===== src/rtl/door_lock_pkg.sv =====
// door_lock_pkg: state encodings and key constants for the PIN door lock.
// Shared by door_lock_ctrl and the display/LED block.
package door_lock_pkg;

  typedef enum logic [2:0] {
    ST_IDLE     = 3'd0,
    ST_ENTRY    = 3'd1,
    ST_CHECK    = 3'd2,
    ST_UNLOCKED = 3'd3,
    ST_ERROR    = 3'd4,
    ST_LOCKOUT  = 3'd5,
    ST_PROG     = 3'd6
  } state_e;

  localparam logic [3:0] KEY_ENTER = 4'd8;
  localparam int         DIGIT_W   = 4;

  function automatic logic is_digit(input logic [3:0] k);
    return !k[3];
  endfunction

endpackage


===== src/rtl/dl_timer.sv =====
// dl_timer: loadable down-counter; expired while the count is zero.
// A load of N-1 gives a hold of exactly N cycles.
module dl_timer #(
  parameter int unsigned TMR_W = 28
) (
  input  logic             clk,
  input  logic             rst,
  input  logic             load_i,
  input  logic [TMR_W-1:0] load_val_i,
  output logic             expired_o
);

  logic [TMR_W-1:0] cnt_q;

  always_ff @(posedge clk or posedge rst) begin
    if (rst) begin
      cnt_q <= '0;
    end else if (load_i) begin
      cnt_q <= load_val_i;
    end else if (cnt_q != '0) begin
      cnt_q <= cnt_q - 1'b1;
    end
  end

  assign expired_o = (cnt_q == '0);

endmodule


===== src/rtl/door_lock_ctrl.sv =====
// door_lock_ctrl: PIN-entry sequencer with timed unlock/error/lockout holds.
// Define DOOR_LOCK_PIN_CHANGE_EN to enable PIN reprogramming while unlocked.
module door_lock_ctrl
  import door_lock_pkg::*;
#(
  parameter int unsigned                   PIN_LEN      = 4,
  parameter logic [PIN_LEN*DIGIT_W-1:0]    DEFAULT_PIN  = 16'h1234,
  parameter int unsigned                   MAX_FAIL     = 3,
  parameter int unsigned                   TMR_W        = 28,
  parameter int unsigned                   ENTRY_TO_CYC = 120_000_000,
  parameter int unsigned                   UNLOCK_CYC   = 72_000_000,
  parameter int unsigned                   ERR_CYC      = 24_000_000,
  parameter int unsigned                   LOCKOUT_CYC  = 240_000_000
) (
  input  logic       clk,
  input  logic       rst,
  input  logic       key_valid_i,
  input  logic [3:0] key_idx_i,
  output logic       unlock_o,
  output logic       err_o,
  output logic       alarm_o,
  output logic [3:0] digit_cnt_o,
  output logic [2:0] fail_cnt_o,
  output logic [2:0] state_o
);

  localparam int BW = PIN_LEN * DIGIT_W;
  localparam logic [TMR_W-1:0] LD_ENT = TMR_W'(ENTRY_TO_CYC - 1);
  localparam logic [TMR_W-1:0] LD_UNL = TMR_W'(UNLOCK_CYC - 1);
  localparam logic [TMR_W-1:0] LD_ERR = TMR_W'(ERR_CYC - 1);
  localparam logic [TMR_W-1:0] LD_LCK = TMR_W'(LOCKOUT_CYC - 1);

  state_e          state_q, state_d;
  logic [BW-1:0]   ebuf_q, ebuf_d;
  logic [3:0]      cnt_q, cnt_d;
  logic            ovf_q, ovf_d;
  logic [2:0]      fail_q, fail_d;
  logic            unlock_q, err_q, alarm_q;
  logic [BW-1:0]   pin_w;
  logic            tmr_load, tmr_exp;
  logic [TMR_W-1:0] tmr_val;

  logic            key_dig, key_ent, full, match;
  logic [3:0]      digit;
  logic [2:0]      fail_inc;
  logic [BW-1:0]   ebuf_sh;

`ifdef DOOR_LOCK_PIN_CHANGE_EN
  logic [BW-1:0]   pin_q, pin_d;
  assign pin_w = pin_q;
`else
  assign pin_w = DEFAULT_PIN;
`endif

  assign key_dig  = key_valid_i && is_digit(key_idx_i);
  assign key_ent  = key_valid_i && (key_idx_i == KEY_ENTER);
  assign digit    = {1'b0, key_idx_i[2:0]} + 4'd1;
  assign full     = (cnt_q == 4'(PIN_LEN));
  assign ebuf_sh  = (ebuf_q << DIGIT_W) | BW'(digit);
  assign fail_inc = fail_q + 3'd1;
  assign match    = full && !ovf_q && (ebuf_q == pin_w);

  dl_timer #(.TMR_W(TMR_W)) u_tmr (
    .clk        (clk),
    .rst        (rst),
    .load_i     (tmr_load),
    .load_val_i (tmr_val),
    .expired_o  (tmr_exp)
  );

  always_comb begin
    state_d  = state_q;
    ebuf_d   = ebuf_q;
    cnt_d    = cnt_q;
    ovf_d    = ovf_q;
    fail_d   = fail_q;
    tmr_load = 1'b0;
    tmr_val  = LD_ENT;
`ifdef DOOR_LOCK_PIN_CHANGE_EN
    pin_d    = pin_q;
`endif
    unique case (state_q)
      ST_IDLE: begin
        if (key_dig) begin
          ebuf_d   = BW'(digit);
          cnt_d    = 4'd1;
          ovf_d    = 1'b0;
          tmr_load = 1'b1;
          state_d  = ST_ENTRY;
        end
      end
      ST_ENTRY, ST_PROG: begin
        // a key in the timeout cycle wins over the timeout
        if (key_dig) begin
          ebuf_d   = ebuf_sh;
          cnt_d    = full ? cnt_q : cnt_q + 4'd1;
          ovf_d    = ovf_q | full;
          tmr_load = 1'b1;
        end else if (key_ent && state_q == ST_ENTRY) begin
          state_d = ST_CHECK;
        end else if (key_ent || tmr_exp) begin
`ifdef DOOR_LOCK_PIN_CHANGE_EN
          if (key_ent && full && !ovf_q) pin_d = ebuf_q;
`endif
          ebuf_d  = '0;
          cnt_d   = 4'd0;
          ovf_d   = 1'b0;
          state_d = ST_IDLE;
        end
      end
      ST_CHECK: begin
        ebuf_d   = '0;
        cnt_d    = 4'd0;
        ovf_d    = 1'b0;
        tmr_load = 1'b1;
        if (match) begin
          fail_d  = 3'd0;
          tmr_val = LD_UNL;
          state_d = ST_UNLOCKED;
        end else if (fail_inc == 3'(MAX_FAIL)) begin
          fail_d  = fail_inc;
          tmr_val = LD_LCK;
          state_d = ST_LOCKOUT;
        end else begin
          fail_d  = fail_inc;
          tmr_val = LD_ERR;
          state_d = ST_ERROR;
        end
      end
      ST_UNLOCKED: begin
        if (tmr_exp) begin
          state_d = ST_IDLE;
        end else if (key_ent) begin
`ifdef DOOR_LOCK_PIN_CHANGE_EN
          tmr_load = 1'b1;
          state_d  = ST_PROG;
`else
          state_d  = ST_IDLE;
`endif
        end
      end
      ST_ERROR: begin
        if (tmr_exp) state_d = ST_IDLE;
      end
      ST_LOCKOUT: begin
        if (tmr_exp) begin
          fail_d  = 3'd0;
          state_d = ST_IDLE;
        end
      end
      default: state_d = ST_IDLE;
    endcase
  end

  always_ff @(posedge clk or posedge rst) begin
    if (rst) begin
      state_q  <= ST_IDLE;
      ebuf_q   <= '0;
      cnt_q    <= 4'd0;
      ovf_q    <= 1'b0;
      fail_q   <= 3'd0;
      unlock_q <= 1'b0;
      err_q    <= 1'b0;
      alarm_q  <= 1'b0;
    end else begin
      state_q  <= state_d;
      ebuf_q   <= ebuf_d;
      cnt_q    <= cnt_d;
      ovf_q    <= ovf_d;
      fail_q   <= fail_d;
      unlock_q <= (state_d == ST_UNLOCKED) || (state_d == ST_PROG);
      err_q    <= (state_d == ST_ERROR);
      alarm_q  <= (state_d == ST_LOCKOUT);
    end
  end

`ifdef DOOR_LOCK_PIN_CHANGE_EN
  always_ff @(posedge clk or posedge rst) begin
    if (rst) pin_q <= DEFAULT_PIN;
    else     pin_q <= pin_d;
  end
`endif

  assign unlock_o    = unlock_q;
  assign err_o       = err_q;
  assign alarm_o     = alarm_q;
  assign digit_cnt_o = cnt_q;
  assign fail_cnt_o  = fail_q;
  assign state_o     = state_q;

endmodule


===== config.mk =====
export PLATFORM = asap7
export DESIGN_NAME = door_lock_ctrl
export DESIGN_NICKNAME = d
export VERILOG_FILES = /design/src/rtl/door_lock_pkg.sv /design/src/rtl/dl_timer.sv /design/src/rtl/door_lock_ctrl.sv
export SDC_FILE = /design/constraint.sdc
export NUM_CORES = 1
export LEC_CHECK = 0
export ABC_AREA = 0
export ABC_CLOCK_PERIOD_IN_PS = 450
export BUFFER_PORTS_ARGS = -buffer_cell BUFx4_ASAP7_75t_R
export CAP_MARGIN = 0
export CORE_MARGIN = 0.5
export CORE_UTILIZATION = 50
export CORNER = WC
export DETAILED_ROUTE_END_ITERATION = 10
export PLACE_DENSITY = 0.8
export SETUP_SLACK_MARGIN = 5.0
export SYNTH_ARGS = -nofsm -noshare
export SYNTH_HDL_FRONTEND = slang
export SYNTH_SLANG_ARGS = --single-unit

===== constraint.sdc =====
# times in ps, capacitances in fF
create_clock -name clk -period 450 [get_ports clk]
set_input_delay 112.5 -clock clk [delete_from_list [all_inputs] [get_ports clk]]
set_output_delay 112.5 -clock clk [all_outputs]
set_load 5 [all_outputs]

===== asap7_excerpts/config.mk =====
# Excerpt of asap7/config.mk
# The design's config.mk overrides what is set with ?=.
export DONT_USE_CELLS          = *x1p*_ASAP7* *xp*_ASAP7*
export DONT_USE_CELLS          += SDF* ICG*
export PLACE_DENSITY ?= 0.60
export MIN_ROUTING_LAYER       ?= M2
export MIN_CLK_ROUTING_LAYER   ?= M4
export MAX_ROUTING_LAYER       ?= M7

===== asap7_excerpts/tech.lef =====
# Excerpt of asap7/lef/asap7_tech_1x_201209.lef
LAYER M2
  TYPE ROUTING ;
  DIRECTION HORIZONTAL ;
  WIDTH 0.018 ;
  PITCH 0.045 0.036 ;
END M2
LAYER M3
  TYPE ROUTING ;
  DIRECTION VERTICAL ;
  PITCH 0.036 ;
  WIDTH 0.018 ;
END M3
LAYER M4
  TYPE ROUTING ;
  DIRECTION HORIZONTAL ;
  PITCH 0.048 ;
  WIDTH 0.024 ;
END M4
LAYER M5
  TYPE ROUTING ;
  DIRECTION VERTICAL ;
  PITCH 0.048 ;
  WIDTH 0.024 ;
END M5
LAYER M6
  TYPE ROUTING ;
  DIRECTION HORIZONTAL ;
  PITCH 0.064 ;
  WIDTH 0.032 ;
END M6
LAYER M7
  TYPE ROUTING ;
  DIRECTION VERTICAL ;
  PITCH 0.064 ;
  WIDTH 0.032 ;
  TYPE ROUTING ;
  DIRECTION VERTICAL ;
END M7
# Excerpt of asap7/lef/asap7sc7p5t_28_R_1x_220121a.lef
SITE asap7sc7p5t
  CLASS CORE ;
  SIZE 0.054 BY 0.270 ;
END asap7sc7p5t

===== asap7_excerpts/setRC.tcl =====
# Excerpt of asap7/setRC.tcl
# Resistance in kohm and capacitance in fF, per um of wire. Final timing uses extracted values instead.
set_layer_rc -layer M2 -resistance 4.62311E-02 -capacitance 1.84542E-01
set_layer_rc -layer M3 -resistance 3.63251E-02 -capacitance 1.53955E-01
set_layer_rc -layer M4 -resistance 2.03083E-02 -capacitance 1.89434E-01
set_layer_rc -layer M5 -resistance 1.93005E-02 -capacitance 1.71593E-01
set_layer_rc -layer M6 -resistance 1.18619E-02 -capacitance 1.76146E-01
set_layer_rc -layer M7 -resistance 1.25311E-02 -capacitance 1.47030E-01
set_wire_rc -signal -resistance 3.23151E-02 -capacitance 1.73323E-01
set_wire_rc -clock -resistance 5.13971E-02 -capacitance 1.44549E-01

===== asap7_excerpts/cells.lib =====
/* Parts of the Liberty data used for synthesis and timing (excerpt, values as in the source).
   Cells: for some kinds of gate, the type with the most instances after synthesis of run 1. Some
   cells of the worst setup path after synthesis of run 1 are included. Delay tables are given for
   some arcs of that path, cut to the rows and columns near its slews and loads. Of an arc's
   conditions, only those that set its delay on the path are kept. Further tables are examples, with
   their first few index points only. All files have the units and conditions of the first. Other
   cells, attributes and tables are omitted. */
/* asap7/lib/NLDM/asap7sc7p5t_AO_RVT_SS_nldm_211120.lib.gz */
library (asap7sc7p5t_AO_RVT_SS_nldm_211120) {
  delay_model : table_lookup;
  capacitive_load_unit (1,ff);
  leakage_power_unit : "1pW";
  time_unit : "1ps";
  voltage_unit : "1V";
  input_threshold_pct_fall : 50;
  input_threshold_pct_rise : 50;
  nom_temperature : 100;
  nom_voltage : 0.63;
  output_threshold_pct_fall : 50;
  output_threshold_pct_rise : 50;
  slew_lower_threshold_pct_fall : 10;
  slew_lower_threshold_pct_rise : 10;
  slew_upper_threshold_pct_fall : 90;
  slew_upper_threshold_pct_rise : 90;
  operating_conditions (PVT_0P63V_100C) {
    process : 1;
    temperature : 100;
    voltage : 0.63;
  }
  lu_table_template (delay_template_7x7_x1) {
    variable_1 : input_net_transition;
    variable_2 : total_output_net_capacitance;
  }
  cell (AO21x1_ASAP7_75t_R) {
    area : 0.08748;
    leakage_power () {
      value : 1595.57;
    }
    pin (Y) {
      direction : output;
      function : "(A1 * A2) + (B)";
    }
    pin (A1) {
      direction : input;
      capacitance : 0.514506;
    }
    pin (A2) {
      direction : input;
      capacitance : 0.528252;
    }
    pin (B) {
      direction : input;
      capacitance : 0.529141;
    }
  }
  cell (AO21x2_ASAP7_75t_R) {
    area : 0.10206;
    pin (Y) {
      direction : output;
      function : "(A1 * A2) + (B)";
      timing () {
        related_pin : "A2";
        timing_sense : positive_unate;
        timing_type : combinational;
        cell_rise (delay_template_7x7_x1) {
          index_1 ("10, 20, 40");
          index_2 ("1.44, 2.88");
          values ( \
            "30.8623, 36.6639", \
            "34.1196, 39.844", \
            "40.4318, 46.1308" \
          );
        }
      }
    }
    pin (A1) {
      direction : input;
      capacitance : 0.514953;
    }
    pin (A2) {
      direction : input;
      capacitance : 0.529686;
    }
    pin (B) {
      direction : input;
      capacitance : 0.530288;
    }
  }
}
/* asap7/lib/NLDM/asap7sc7p5t_INVBUF_RVT_SS_nldm_220122.lib.gz */
library (asap7sc7p5t_INVBUF_RVT_SS_nldm_211120) {
  lu_table_template (delay_template_7x7_x1) {
    variable_1 : input_net_transition;
    variable_2 : total_output_net_capacitance;
  }
  cell (BUFx6f_ASAP7_75t_R) {
    area : 0.1458;
    pin (Y) {
      direction : output;
      function : "A";
      timing () {
        related_pin : "A";
        timing_sense : positive_unate;
        timing_type : combinational;
        cell_rise (delay_template_7x7_x1) {
          index_1 ("10, 20, 40");
          index_2 ("2.88, 5.76, 11.52");
          values ( \
            "22.4354, 26.2877, 32.9521", \
            "26.0903, 29.8465, 36.5101", \
            "32.6793, 36.4116, 43.1712" \
          );
        }
      }
    }
    pin (A) {
      direction : input;
      capacitance : 1.11924;
    }
  }
  cell (INVx1_ASAP7_75t_R) {
    area : 0.04374;
    leakage_power () {
      value : 707.158;
    }
    pin (Y) {
      direction : output;
      function : "!A";
    }
    pin (A) {
      direction : input;
      capacitance : 0.578766;
    }
  }
}
/* asap7/lib/NLDM/asap7sc7p5t_SEQ_RVT_SS_nldm_220123.lib */
library (asap7sc7p5t_SEQ_RVT_SS_nldm_220123) {
  lu_table_template (delay_template_7x7) {
    variable_1 : input_net_transition;
    variable_2 : total_output_net_capacitance;
  }
  power_lut_template (passive_power_template_7x1) {
    variable_1 : input_transition_time;
  }
  cell (DFFASRHQNx1_ASAP7_75t_R) {
    area : 0.37908;
    leakage_power () {
      value : 4004.39;
    }
    pin (QN) {
      direction : output;
      function : "IQN";
      timing () {
        related_pin : "CLK";
        timing_sense : non_unate;
        timing_type : rising_edge;
        cell_rise (delay_template_7x7) {
          index_1 ("5, 10");
          index_2 ("1.44, 2.88, 5.76, 11.52");
          values ( \
            "83.5419, 97.0244, 119.339, 158.132", \
            "85.3986, 98.8772, 121.191, 159.987" \
          );
        }
      }
    }
    pin (CLK) {
      direction : input;
      capacitance : 0.433982;
      internal_power () {
        when : "(!D * !RESETN * !SETN * !QN)";
        rise_power (passive_power_template_7x1) {
          index_1 ("5, 10, 20");
          values ( \
            "0.212268, 0.210696, 0.208206" \
          );
        }
      }
    }
    pin (D) {
      direction : input;
      capacitance : 0.527811;
    }
    pin (RESETN) {
      direction : input;
      capacitance : 0.704025;
    }
    pin (SETN) {
      direction : input;
      capacitance : 1.02641;
    }
    ff (IQN,IQNN) {
      clear : "!SETN";
      clocked_on : "CLK";
      next_state : "!D";
      preset : "!RESETN";
    }
  }
}
/* asap7/lib/NLDM/asap7sc7p5t_SIMPLE_RVT_SS_nldm_211120.lib.gz */
library (asap7sc7p5t_SIMPLE_RVT_SS_nldm_211120) {
  lu_table_template (delay_template_7x7_x1) {
    variable_1 : input_net_transition;
    variable_2 : total_output_net_capacitance;
  }
  cell (AND2x2_ASAP7_75t_R) {
    area : 0.08748;
    pin (Y) {
      direction : output;
      function : "(A * B)";
      timing () {
        related_pin : "A";
        timing_sense : positive_unate;
        timing_type : combinational;
        cell_rise (delay_template_7x7_x1) {
          index_1 ("20, 40");
          index_2 ("1.44, 2.88, 5.76, 11.52");
          values ( \
            "32.3821, 38.0424, 48.0519, 66.9258", \
            "37.2507, 42.8406, 52.8431, 71.8235" \
          );
        }
      }
    }
    pin (A) {
      direction : input;
      capacitance : 0.447496;
    }
    pin (B) {
      direction : input;
      capacitance : 0.490388;
    }
  }
  cell (AND3x1_ASAP7_75t_R) {
    area : 0.08748;
    leakage_power () {
      value : 1507.8;
    }
    pin (Y) {
      direction : output;
      function : "(A * B * C)";
    }
    pin (A) {
      direction : input;
      capacitance : 0.548668;
    }
    pin (B) {
      direction : input;
      capacitance : 0.511133;
    }
    pin (C) {
      direction : input;
      capacitance : 0.510343;
    }
  }
  cell (AND4x1_ASAP7_75t_R) {
    area : 0.10206;
    pin (Y) {
      direction : output;
      function : "(A * B * C * D)";
      timing () {
        related_pin : "B";
        timing_sense : positive_unate;
        timing_type : combinational;
        cell_rise (delay_template_7x7_x1) {
          index_1 ("20, 40, 80, 160");
          index_2 ("0.72, 1.44");
          values ( \
            "44.5637, 51.158", \
            "49.3543, 55.7968", \
            "57.5649, 64.2542", \
            "70.1957, 77.0123" \
          );
        }
      }
    }
    pin (A) {
      direction : input;
      capacitance : 0.553061;
    }
    pin (B) {
      direction : input;
      capacitance : 0.510941;
    }
    pin (C) {
      direction : input;
      capacitance : 0.507309;
    }
    pin (D) {
      direction : input;
      capacitance : 0.526481;
    }
  }
  cell (AND5x1_ASAP7_75t_R) {
    area : 0.11664;
    pin (Y) {
      direction : output;
      function : "(A * B * C * D * E)";
      timing () {
        related_pin : "D";
        timing_sense : positive_unate;
        timing_type : combinational;
        cell_rise (delay_template_7x7_x1) {
          index_1 ("20, 40, 80");
          index_2 ("5.76, 11.52, 23.04");
          values ( \
            "94.3421, 132.114, 206.036", \
            "97.9564, 135.735, 209.671", \
            "104.178, 141.967, 215.909" \
          );
        }
      }
    }
    pin (A) {
      direction : input;
      capacitance : 0.481024;
    }
    pin (B) {
      direction : input;
      capacitance : 0.433086;
    }
    pin (C) {
      direction : input;
      capacitance : 0.431762;
    }
    pin (D) {
      direction : input;
      capacitance : 0.431474;
    }
    pin (E) {
      direction : input;
      capacitance : 0.469494;
    }
  }
  cell (NAND2x1_ASAP7_75t_R) {
    area : 0.08748;
    leakage_power () {
      value : 1019.9;
    }
    pin (Y) {
      direction : output;
      function : "(!A) + (!B)";
    }
    pin (A) {
      direction : input;
      capacitance : 0.924899;
    }
    pin (B) {
      direction : input;
      capacitance : 0.924444;
    }
  }
  cell (XNOR2x1_ASAP7_75t_R) {
    area : 0.17496;
    pin (Y) {
      direction : output;
      function : "(A * B) + (!A * !B)";
      timing () {
        related_pin : "B";
        timing_sense : positive_unate;
        timing_type : combinational;
        when : "A";
        cell_rise (delay_template_7x7_x1) {
          index_1 ("20, 40");
          index_2 ("0.72, 1.44");
          values ( \
            "31.7014, 34.9456", \
            "36.5161, 39.725" \
          );
        }
      }
    }
    pin (A) {
      direction : input;
      capacitance : 1.3931;
    }
    pin (B) {
      direction : input;
      capacitance : 1.40192;
    }
  }
}

### After elaboration in Yosys (flattened, before gate mapping)

Cells that the tools add are included.

| word-level totals | value |
|---|---|
| register bits | 58 |
| input port bits | 7 |
| output and inout bits | 13 |
| logic and storage cells | 91 |

| cells by class | value |
|---|---|
| $add $sub $neg | 4 |
| equal/unequal tests | 19 |
| muxes and demuxes | 36 |
| bitwise gates (word level) | 2 |
| reductions and logical operators | 21 |

Operators with widths:

| kind | count |
|---|---|
| $mux W28 | 5 |
| $mux W16 | 4 |
| $pmux W16 S3 | 1 |
| $mux W3 | 10 |
| $logic_not A28 Y1 | 1 |
| $reduce_bool A28 Y1 | 1 |
| $sub A28 B1 Y28 const B | 1 |
| $mux W4 | 5 |
| $eq A3 B3 Y1 const B | 6 |
| $eq A16 B13 Y1 const B | 1 |
| $or A16 B4 Y16 | 1 |
| $pmux W3 S5 | 1 |
| $eq A3 B2 Y1 const B | 4 |
| $pmux W4 S3 | 1 |
| $ne A3 B3 Y1 const B | 3 |
| $mux W1 | 6 |
| $pmux W3 S2 | 1 |
| $logic_and A1 B1 Y1 | 5 |
| $reduce_and A5 Y1 | 1 |
| $add A3 B1 Y4 const B | 1 |
| $add A4 B1 Y4 const B | 1 |
| $eq A4 B3 Y1 const B | 1 |
| $eq A4 B4 Y1 const B | 1 |
| $ne A2 B2 Y1 const B | 2 |
| 14 further kinds | 18 |

### Logic depth before layout (Yosys ltp)

Gate-level depths: netlist of run 1.

| depth | value |
|---|---|
| depth after elaboration | 9 |
| depth in mapped cells | 9 |

### By module

Synthesis of run 1 repeated with hierarchy kept, for this count alone.

| unflattened totals | value |
|---|---|
| cell total of the unflattened synthesis | 331 |
| area total of the unflattened synthesis | 51.482 um^2 |

By module, submodules not included:

| module | instances | cells each | area each (um^2) | sequential area each (um^2) |
|---|---|---|---|---|
| door_lock_ctrl | 1 | 184 | 26.681 | 11.372 |
| dl_timer | 1 | 147 | 24.801 | 10.614 |

### Worst setup path after synthesis of run 1

Ideal clock, no wire load.

| timing path | value |
|---|---|
| path kind | reg2reg |
| from | reg u_tmr.cnt_q[8] |
| to | reg u_tmr.cnt_q[19] |
| arrival time | 421.7 ps |
| path slack | -5.7 ps |
| stages on the path, launching flop included | 8 |
| clock period less this slack | 455.7 ps |
| cells stage by stage | DFFASRHQNx1 -> AND4x1 -> AND4x1 -> BUFx6f -> AND2x2 -> AND5x1 -> XNOR2x1 -> AO21x2 |

| between the ends | value |
|---|---|
| word-level cells in the longest chain between the ends | 3 |
| elaborated cells between the ends (all ways) | 5 |
| classes of those cells | add/sub: 1; mux: 2; reduce/logical: 2 |

Ends and longest elaborated chain:

| item | line | RTL |
|---|---|---|
| start: declaration | dl_timer.sv:13 | `logic [TMR_W-1:0] cnt_q;` |
| start signal: assignment | dl_timer.sv:19 | `cnt_q <= load_val_i;` |
| start signal: assignment | dl_timer.sv:21 | `cnt_q <= cnt_q - 1'b1;` |
| $sub A28 B1 Y28 | dl_timer.sv:21 |  |
| $mux W28 | dl_timer.sv:20 | `end else if (cnt_q != '0) begin` |
| $mux W28 | dl_timer.sv:18 | `end else if (load_i) begin` |

Parallel ways exist; a longest one is shown, timed or not. The select of a mux whose other input is x is not followed.
A chain may end at the register's enable or synchronous reset.

### Final worst setup path of run 1

| timing path | value |
|---|---|
| from | reg ebuf_q[13] |
| to | reg state_q[1], in the netlist state_o[1] |

| between the ends | value |
|---|---|
| word-level cells in the longest chain between the ends | 4 |

Ends and longest elaborated chain:

| item | line | RTL |
|---|---|---|
| start: declaration | door_lock_ctrl.sv:34 | `logic [BW-1:0] ebuf_q, ebuf_d;` |
| start signal: assignment | door_lock_ctrl.sv:167 | `ebuf_q <= ebuf_d;` |
| $eq A16 B13 Y1 | door_lock_ctrl.sv:61 | `assign match = full && !ovf_q && (ebuf_q == pin_w);` |
| $logic_and A1 B1 Y1 | door_lock_ctrl.sv:61 |  |
| $mux W3 | door_lock_ctrl.sv:116 | `if (match) begin` |
| $pmux W3 S5 | door_lock_ctrl.sv:82 | `unique case (state_q)` |
| net state_d[1] | door_lock_ctrl.sv:33 | `state_e state_q, state_d;` |
| end signal: assignment | door_lock_ctrl.sv:166 | `state_q <= state_d;` |
| end: declaration | door_lock_ctrl.sv:33 |  |

The timed path passes the listed nets, and every way through them passes these cells.

### Use of the excerpt's cells after synthesis of run 1

Instances and area:

| cell type | count | total area (um^2) |
|---|---|---|
| DFFASRHQNx1 | 58 | 21.987 |
| INVx1 | 28 | 1.225 |
| AND3x1 | 21 | 1.837 |
| AND2x2 | 19 | 1.662 |
| NAND2x1 | 19 | 1.662 |
| AND4x1 | 18 | 1.837 |
| AO21x1 | 17 | 1.487 |
| AND5x1 | 7 | 0.816 |
| BUFx6f | 2 | 0.292 |
| AO21x2 | 2 | 0.204 |
| XNOR2x1 | 1 | 0.175 |
| other types (29) | 123 | 15.207 |
| total | 315 | 48.391 |

### Worst setup path after synthesis of run 1, arc by arc

Ideal clock, no wire load.

| launch | value |
|---|---|
| path kind | reg2reg |
| launch clock arrival | 0.0 ps |

Arcs:

| cell type | pins | edges | slew at the input (ps) | output load (fF) | cell delay (ps) |
|---|---|---|---|---|---|
| DFFASRHQNx1 | CLK -> QN | rise -> rise | 0.0 | 4.13 | 104.8 |
| AND4x1 | B -> Y | rise -> rise | 78.9 | 0.53 | 55.5 |
| AND4x1 | D -> Y | rise -> rise | 21.9 | 1.12 | 50.4 |
| BUFx6f | A -> Y | rise -> rise | 29.1 | 6.85 | 34.1 |
| AND2x2 | A -> Y | rise -> rise | 22.7 | 3.41 | 40.5 |
| AND5x1 | D -> Y | rise -> rise | 32.1 | 1.40 | 67.9 |
| XNOR2x1 | B -> Y | rise -> rise | 35.5 | 0.53 | 34.6 |
| AO21x2 | A2 -> Y | rise -> rise | 30.5 | 0.53 | 33.8 |

| at the end point | value |
|---|---|
| arrival time | 421.7 ps |
| required time | 416.0 ps |
| path slack | -5.7 ps |

==> results.cfg, run 1 <==
[layout]
nFillCells = 484
final_nets = 462
diodes = 0
syn2layout_area_growth_pct = 25.40
layout-drive-gt1-share_pct = 38.04
postLayoutCellArea_um2 = 60.68

[setup_path]
arrival_ps = 516
cp_common_cell = OR3x1
cp_data_required_time_ps = 514
crit_chain = NAND2x1 -> OR5x1 -> OR3x1 -> OR3x1 -> AND4x1 -> BUFx2 -> INVx1
r2r_slack_ps = -3
slowest_stage = DFFASRHQNx1
crit_path_start_kind = register
cp_top_family = simple AND/OR/NAND/NOR gates
path_class = register to register
cp_max_fo = 4
crit_buf_inv = 2
slowest_delay_ps = 106
worstSetupEndpointType = register

[synthesis]
dominantRegCellSynth = DFFASRHQNx1
ys_top_cells_by_area = DFFASRHQNx1 45%, XNOR2x2 5.0%, OAI22x1 4.5%
netlist_area_um2 = 48.39
synth_area_per_cell_um2 = 0.1536
synth_largest_area_cell = DFFASRHQNx1
synthTopCellsByCount = 58 x DFFASRHQNx1, 28 x INVx1, 21 x AND3x1, 19 x AND2x2, 19 x NAND2x1
yosysWarnings = 1
synth_top_cell_area_share_pct = 45.44
yosysMostFrequentCell = DFFASRHQNx1
syn-instance-count = 315
seq_area_frac_synth_pct = 45.44
synth_cell_types = 40
async_reset_ff_share_pct = 100.0
synth-seq-cells = 58

[sta]
post-route-min-period_ps = 452.7
fmax_ghz = 2.209
slew_viol_final = 0
clock_skew_ps = 8.967
rsz0062_at_grt = true
tightest_slew_ps = 184.1
finalSetupViolations = 2
hold_viol_final = 0
min_period_over_period_pct = 100.6
setup_ws_ps = -2.723
slew_headroom_pct = 42.47

[clocking]
clk_pin_slew_worst_paths_ps = 46
hold_buffers = 0
tritoncts = done
htreeDepth = 3
numCtsBuffers = 9
cts_root_buf = BUFx2
cts.path.max_buffers = 2
insertion_delay_ps = 92
cts_sinks = 58

[detailed_routing]
route.detailed.drc = 0
drtAntennaViolNets = 0
dr.first_iter.drc_count = 44
first_pass_iters = 4
finalWirelength_um = 937
vias = 3581
wl_per_cell_um = 1.761
viasPerCell = 6.731

[floorplan]
dieWidth_um = 10.84
start_util_pct = 50.94
coreArea_um2 = 95.00
pin_count = 20
num_rows = 36
die-height_um = 10.84
die_area_um2 = 117.4

[global_routing]
grt_use_total_pct = 9.975
grt_start_max_net_pins = 59
grt-ovfl-total = 0
grt_pass1_vias = 3313
grt_pass1_wl_um = 1529

[flow_run]
drv_cap = 0

[hold_path]
holdCritPathClass = input pin to register

[placement]
portBuffers = 19
dpl_cell_area_um2 = 57.52
dp_hpwl_um = 687.9
finalWeightedCongestion = 0.5535

[power_and_ir_drop]
p_leak_nw = 685.0
power_mw = 0.5028
cellPowerDensity_nw_per_um2 = 8286
peakVddDrop_mv = 2.682

[run_status]
violations = negative setup slack
status = finished with violations
## power breakdown
part | leakage (nW) | internal, mW | switching [mW] | total (mW)
clock | 23.2 | 0.0402 | 0.0409 | 0.0812
combinational | 531 | 0.112 | 0.117 | 0.229
sequential | 131 | 0.159 | 0.0338 | 0.193
## cells in the final DEF (no fill, tap or decap), drive strengths merged, types with 2 or more instances in the layout
master,count
XNOR2,16
BUF,100
OA21,9
NAND3,4
TIEHI,58
OR3,15
AO21,19
DFFASRHQN,58
OAI21,5
AO32,2
AND5,7
OR5,2
AND3,25
OR2,3
XOR2,7
AOI21,5
NAND2,19
NOR2,8
AND4,19
AND2,19
OR4,4
AO22,4
INV,32
OAI22,15
## registers in the layout, indices dropped and copies added, names as in the netlist
register	flops
alarm_o	1
ovf_q	1
fail_cnt_o	3
unlock_o	1
digit_cnt_o	4
state_o	3
u_tmr.cnt_q	28
err_o	1
ebuf_q	16
## through the flow
stage / hold WS (ps) / utilization (%) / worst slack, ps / setup TNS, ps / instances
floorplan: 78.77 / - / -1.629 / -2.773 / 372
global route: 63.39 / 63.87 / -10.39 / -37.20 / 532
global placement: 82.35 / 60.54 / -0.8248 / -3.840 / 503
detailed placement: 84.54 / 60.54 / -8.422 / -87.30 / 503
finish: 67.90 / 63.87 / -2.723 / -5.100 / 532
CTS: 65.33 / 63.57 / 0.1407 / 0 / 530
## path summary, 6_finish.rpt
path                            depth (start not counted)                         end                   start
worst max-delay path                                    7        state_o[1]$_DFF_PP0_  ebuf_q[13]$_DFFE_PP0P_
worst min-delay path                                    3       ebuf_q[1]$_DFFE_PP0P_            key_idx_i[1]
worst max register to register                          7        state_o[1]$_DFF_PP0_  ebuf_q[13]$_DFFE_PP0P_
worst min register to register                          1      ebuf_q[15]$_DFFE_PP0P_  ebuf_q[11]$_DFFE_PP0P_
max in group asynchronous                               3   fail_cnt_o[2]$_DFFE_PP0P_                     rst
min in group asynchronous                               3  digit_cnt_o[1]$_DFFE_PP0P_                     rst
## timing repair
action                     4_1_cts  5_1_grt
pin swaps                        3        8
setup endpoints to repair       24       25
setup buffers                   11        2
gates resized for setup          6        4
## layer usage
metal	share of wire (%)	GRT usage, %	wire (µm)
M7	0	0	0
M6	0	0	0
M5	1.7	2.983	16
M4	9.0	1.642	84
M3	52	20.46	489
M2	37	23.77	345
## worst reg2reg max path: stages (launching register included)
cell and delay [ps]:
DFFASRHQNx1 106, NAND2x1 20, OR5x1 90, OR3x1 58
OR3x1 69, AND4x1 40, BUFx2 32, INVx1 11
## cell families after synthesis
family	after synthesis	synth area share (%)
AND/OR/NAND/NOR	126	25.34
AO/OA/AOI/OAI	63	15.46
flip-flops	58	45.44
buffers and inverters	44	6.026
XOR/XNOR	23	7.653
other	1	0.09039
## area by class of cell
type,instances,area [µm²],area share [%]
Multi-Input combinational cell,212,24.07,39.67
Inverter,31,1.443,2.379
Tap cell,72,2.100,3.460
Clock buffer,15,1.429,2.355
Sequential cell,58,21.99,36.23
Tie cell,58,2.537,4.181
Timing Repair Buffer,85,7.042,11.60
Clock inverter,1,0.07290,0.1201
Power figures use the tool's default switching activity.
==> run 2, diff against run 1 <==
--- a/config.mk
+++ b/config.mk
@@ -6,14 +6,15 @@
 export NUM_CORES = 1
 export LEC_CHECK = 0
 export ABC_AREA = 0
-export ABC_CLOCK_PERIOD_IN_PS = 450
+export ABC_CLOCK_PERIOD_IN_PS = 580
 export BUFFER_PORTS_ARGS = -buffer_cell BUFx4_ASAP7_75t_R
 export CAP_MARGIN = 0
 export CORE_MARGIN = 0.5
 export CORE_UTILIZATION = 50
 export CORNER = WC
 export DETAILED_ROUTE_END_ITERATION = 10
-export PLACE_DENSITY = 0.8
+export PLACE_DENSITY = 0.77
+export REMOVE_ABC_BUFFERS = 1
 export SETUP_SLACK_MARGIN = 5.0
 export SYNTH_ARGS = -nofsm -noshare
 export SYNTH_HDL_FRONTEND = slang
==> constraint.sdc (replaced) <==
# times in ps, capacitances in fF
create_clock -name clk -period 580 [get_ports clk]
set_input_delay 145 -clock clk [delete_from_list [all_inputs] [get_ports clk]]
set_output_delay 145 -clock clk [all_outputs]
set_load 5 [all_outputs]
==> results.cfg, run 2 (synthesis gave the netlist of run 1 again) <==
[run_status]
status = finished, final reports clean

[floorplan]
dieWidth_um = 10.84
die_area_um2 = 117.4
start_util_pct = 50.94
die-height_um = 10.84
num_rows = 36
coreArea_um2 = 95.00
pin_count = 20

[setup_path]
arrival_ps = 602
slowest_delay_ps = 128
cp_common_cell = AND4x1
slowest_stage = DFFASRHQNx1
crit_path_start_kind = register
cp_data_required_time_ps = 668
worstSetupEndpointType = register
crit_chain = AND4x1 -> AND4x1 -> AND4x1 -> OA31x2 -> BUFx2 -> OAI22x1
crit_buf_inv = 1
path_class = register to register
cp_top_family = simple AND/OR/NAND/NOR gates
cp_max_fo = 12

[sta]
fmax_ghz = 1.944
finalSetupViolations = 0
hold_viol_final = 0
slew_viol_final = 0
clock_skew_ps = 9.411
slew_headroom_pct = 17.37
rsz0062_at_grt = false
post-route-min-period_ps = 514.4
min_period_over_period_pct = 88.70
hold_slack_ps = 67.12
tns_ps = 0
tightest_slew_ps = 264.4

[detailed_routing]
viasPerCell = 6.845
vias = 3231
first_pass_iters = 3
finalWirelength_um = 866
wl_per_cell_um = 1.835
dr.first_iter.drc_count = 82
route.detailed.drc = 0
drtAntennaViolNets = 0

[flow_run]
drv_cap = 0

[global_routing]
grt_pass1_vias = 2922
grt-ovfl-total = 0
grt_pass1_wl_um = 1405
grt_use_total_pct = 9.229
grt_start_max_net_pins = 59

[hold_path]
holdCritPathClass = input pin to register

[power_and_ir_drop]
peakVddDrop_mv = 3.214
cellPowerDensity_nw_per_um2 = 6657
p_leak_nw = 577.4

[layout]
syn2layout_area_growth_pct = 14.70
final_nets = 402
layout-drive-gt1-share_pct = 27.25
top_register = u_tmr.cnt_q
diodes = 0
nFillCells = 511
final_cell_mix = 58 x DFFASRHQNx1, 58 x TIEHIx1, 27 x INVx1
largest_reg_flops = 28

[clocking]
tritoncts = done
postCtsSetupRepairBufs = 0
numCtsBuffers = 9
cts.path.max_buffers = 2
hold_buffers = 0
insertion_delay_ps = 95
clk_pin_slew_worst_paths_ps = 51
cts_root_buf = BUFx2
ctsResizeCount = 0
htreeDepth = 3
cts_sinks = 58

[placement]
finalWeightedCongestion = 0.5583
dp_hpwl_um = 641.1
portBuffers = 19
[run 2: path summary, 6_finish.rpt]
| check | startpoint | end | slack, ps | depth (start not counted) |
|---|---|---|---|---|
| max in group asynchronous | rst | ebuf_q[12]$_DFFE_PP0P_ | 390 | 2 |
| max reg2reg | u_tmr.cnt_q[8]$_DFFE_PP0P_ | ebuf_q[3]$_DFFE_PP0P_ | 66 | 6 |
| min in group asynchronous | rst | u_tmr.cnt_q[5]$_DFFE_PP0P_ | 118 | 2 |
| max | u_tmr.cnt_q[8]$_DFFE_PP0P_ | ebuf_q[3]$_DFFE_PP0P_ | 66 | 6 |
| min reg2reg | ebuf_q[12]$_DFFE_PP0P_ | ebuf_q[12]$_DFFE_PP0P_ | 82 | 1 |
| min | key_idx_i[0] | ebuf_q[0]$_DFFE_PP0P_ | 67 | 2 |
[run 2: metal layers]
layer / up-vias / wire length (µm) / track usage [%]
M7: - / 0 / 0
M6: 0 / 0 / 0
M5: 0 / 22 / 3.052
M4: 24 / 85 / 2.312
M3: 191 / 435 / 18.02
M2: 1803 / 321 / 22.13
M1: 1213 / - / -
[run 2: area by class of cell]
class | count | area (µm²) | area share [%]
multi-input cells | 212 | 23.44 | 42.24
clock inverters | 4 | 0.3791 | 0.6830
inverters | 31 | 1.443 | 2.600
flip-flops and latches | 58 | 21.99 | 39.61
clock buffers | 12 | 1.239 | 2.233
well taps | 72 | 2.100 | 3.783
tie cells | 58 | 2.537 | 4.571
repair buffers | 25 | 2.377 | 4.282
[run 2: metrics by stage]
stage | utilization [%] | total power, mW | instances | worst slack [ps] | instance area (µm²)
detailed placement | 56.72 | 0.3032 | 456 | 69.64 | 53.89
finish | 58.43 | 0.3695 | 472 | 65.57 | 55.51
global route | 58.43 | 0.3821 | 472 | 48.04 | 55.51
floorplan | - | 0.2721 | 359 | 62.41 | 49.38
CTS | 58.43 | 0.3697 | 472 | 68.71 | 55.51
global placement | 56.72 | 0.3017 | 456 | 76.66 | 53.89
[run 2: power breakdown]
group	switching (mW)	internal [mW]
Clock	0.0361	0.0312
Sequential	0.0363	0.123
Combinational	0.0737	0.0685
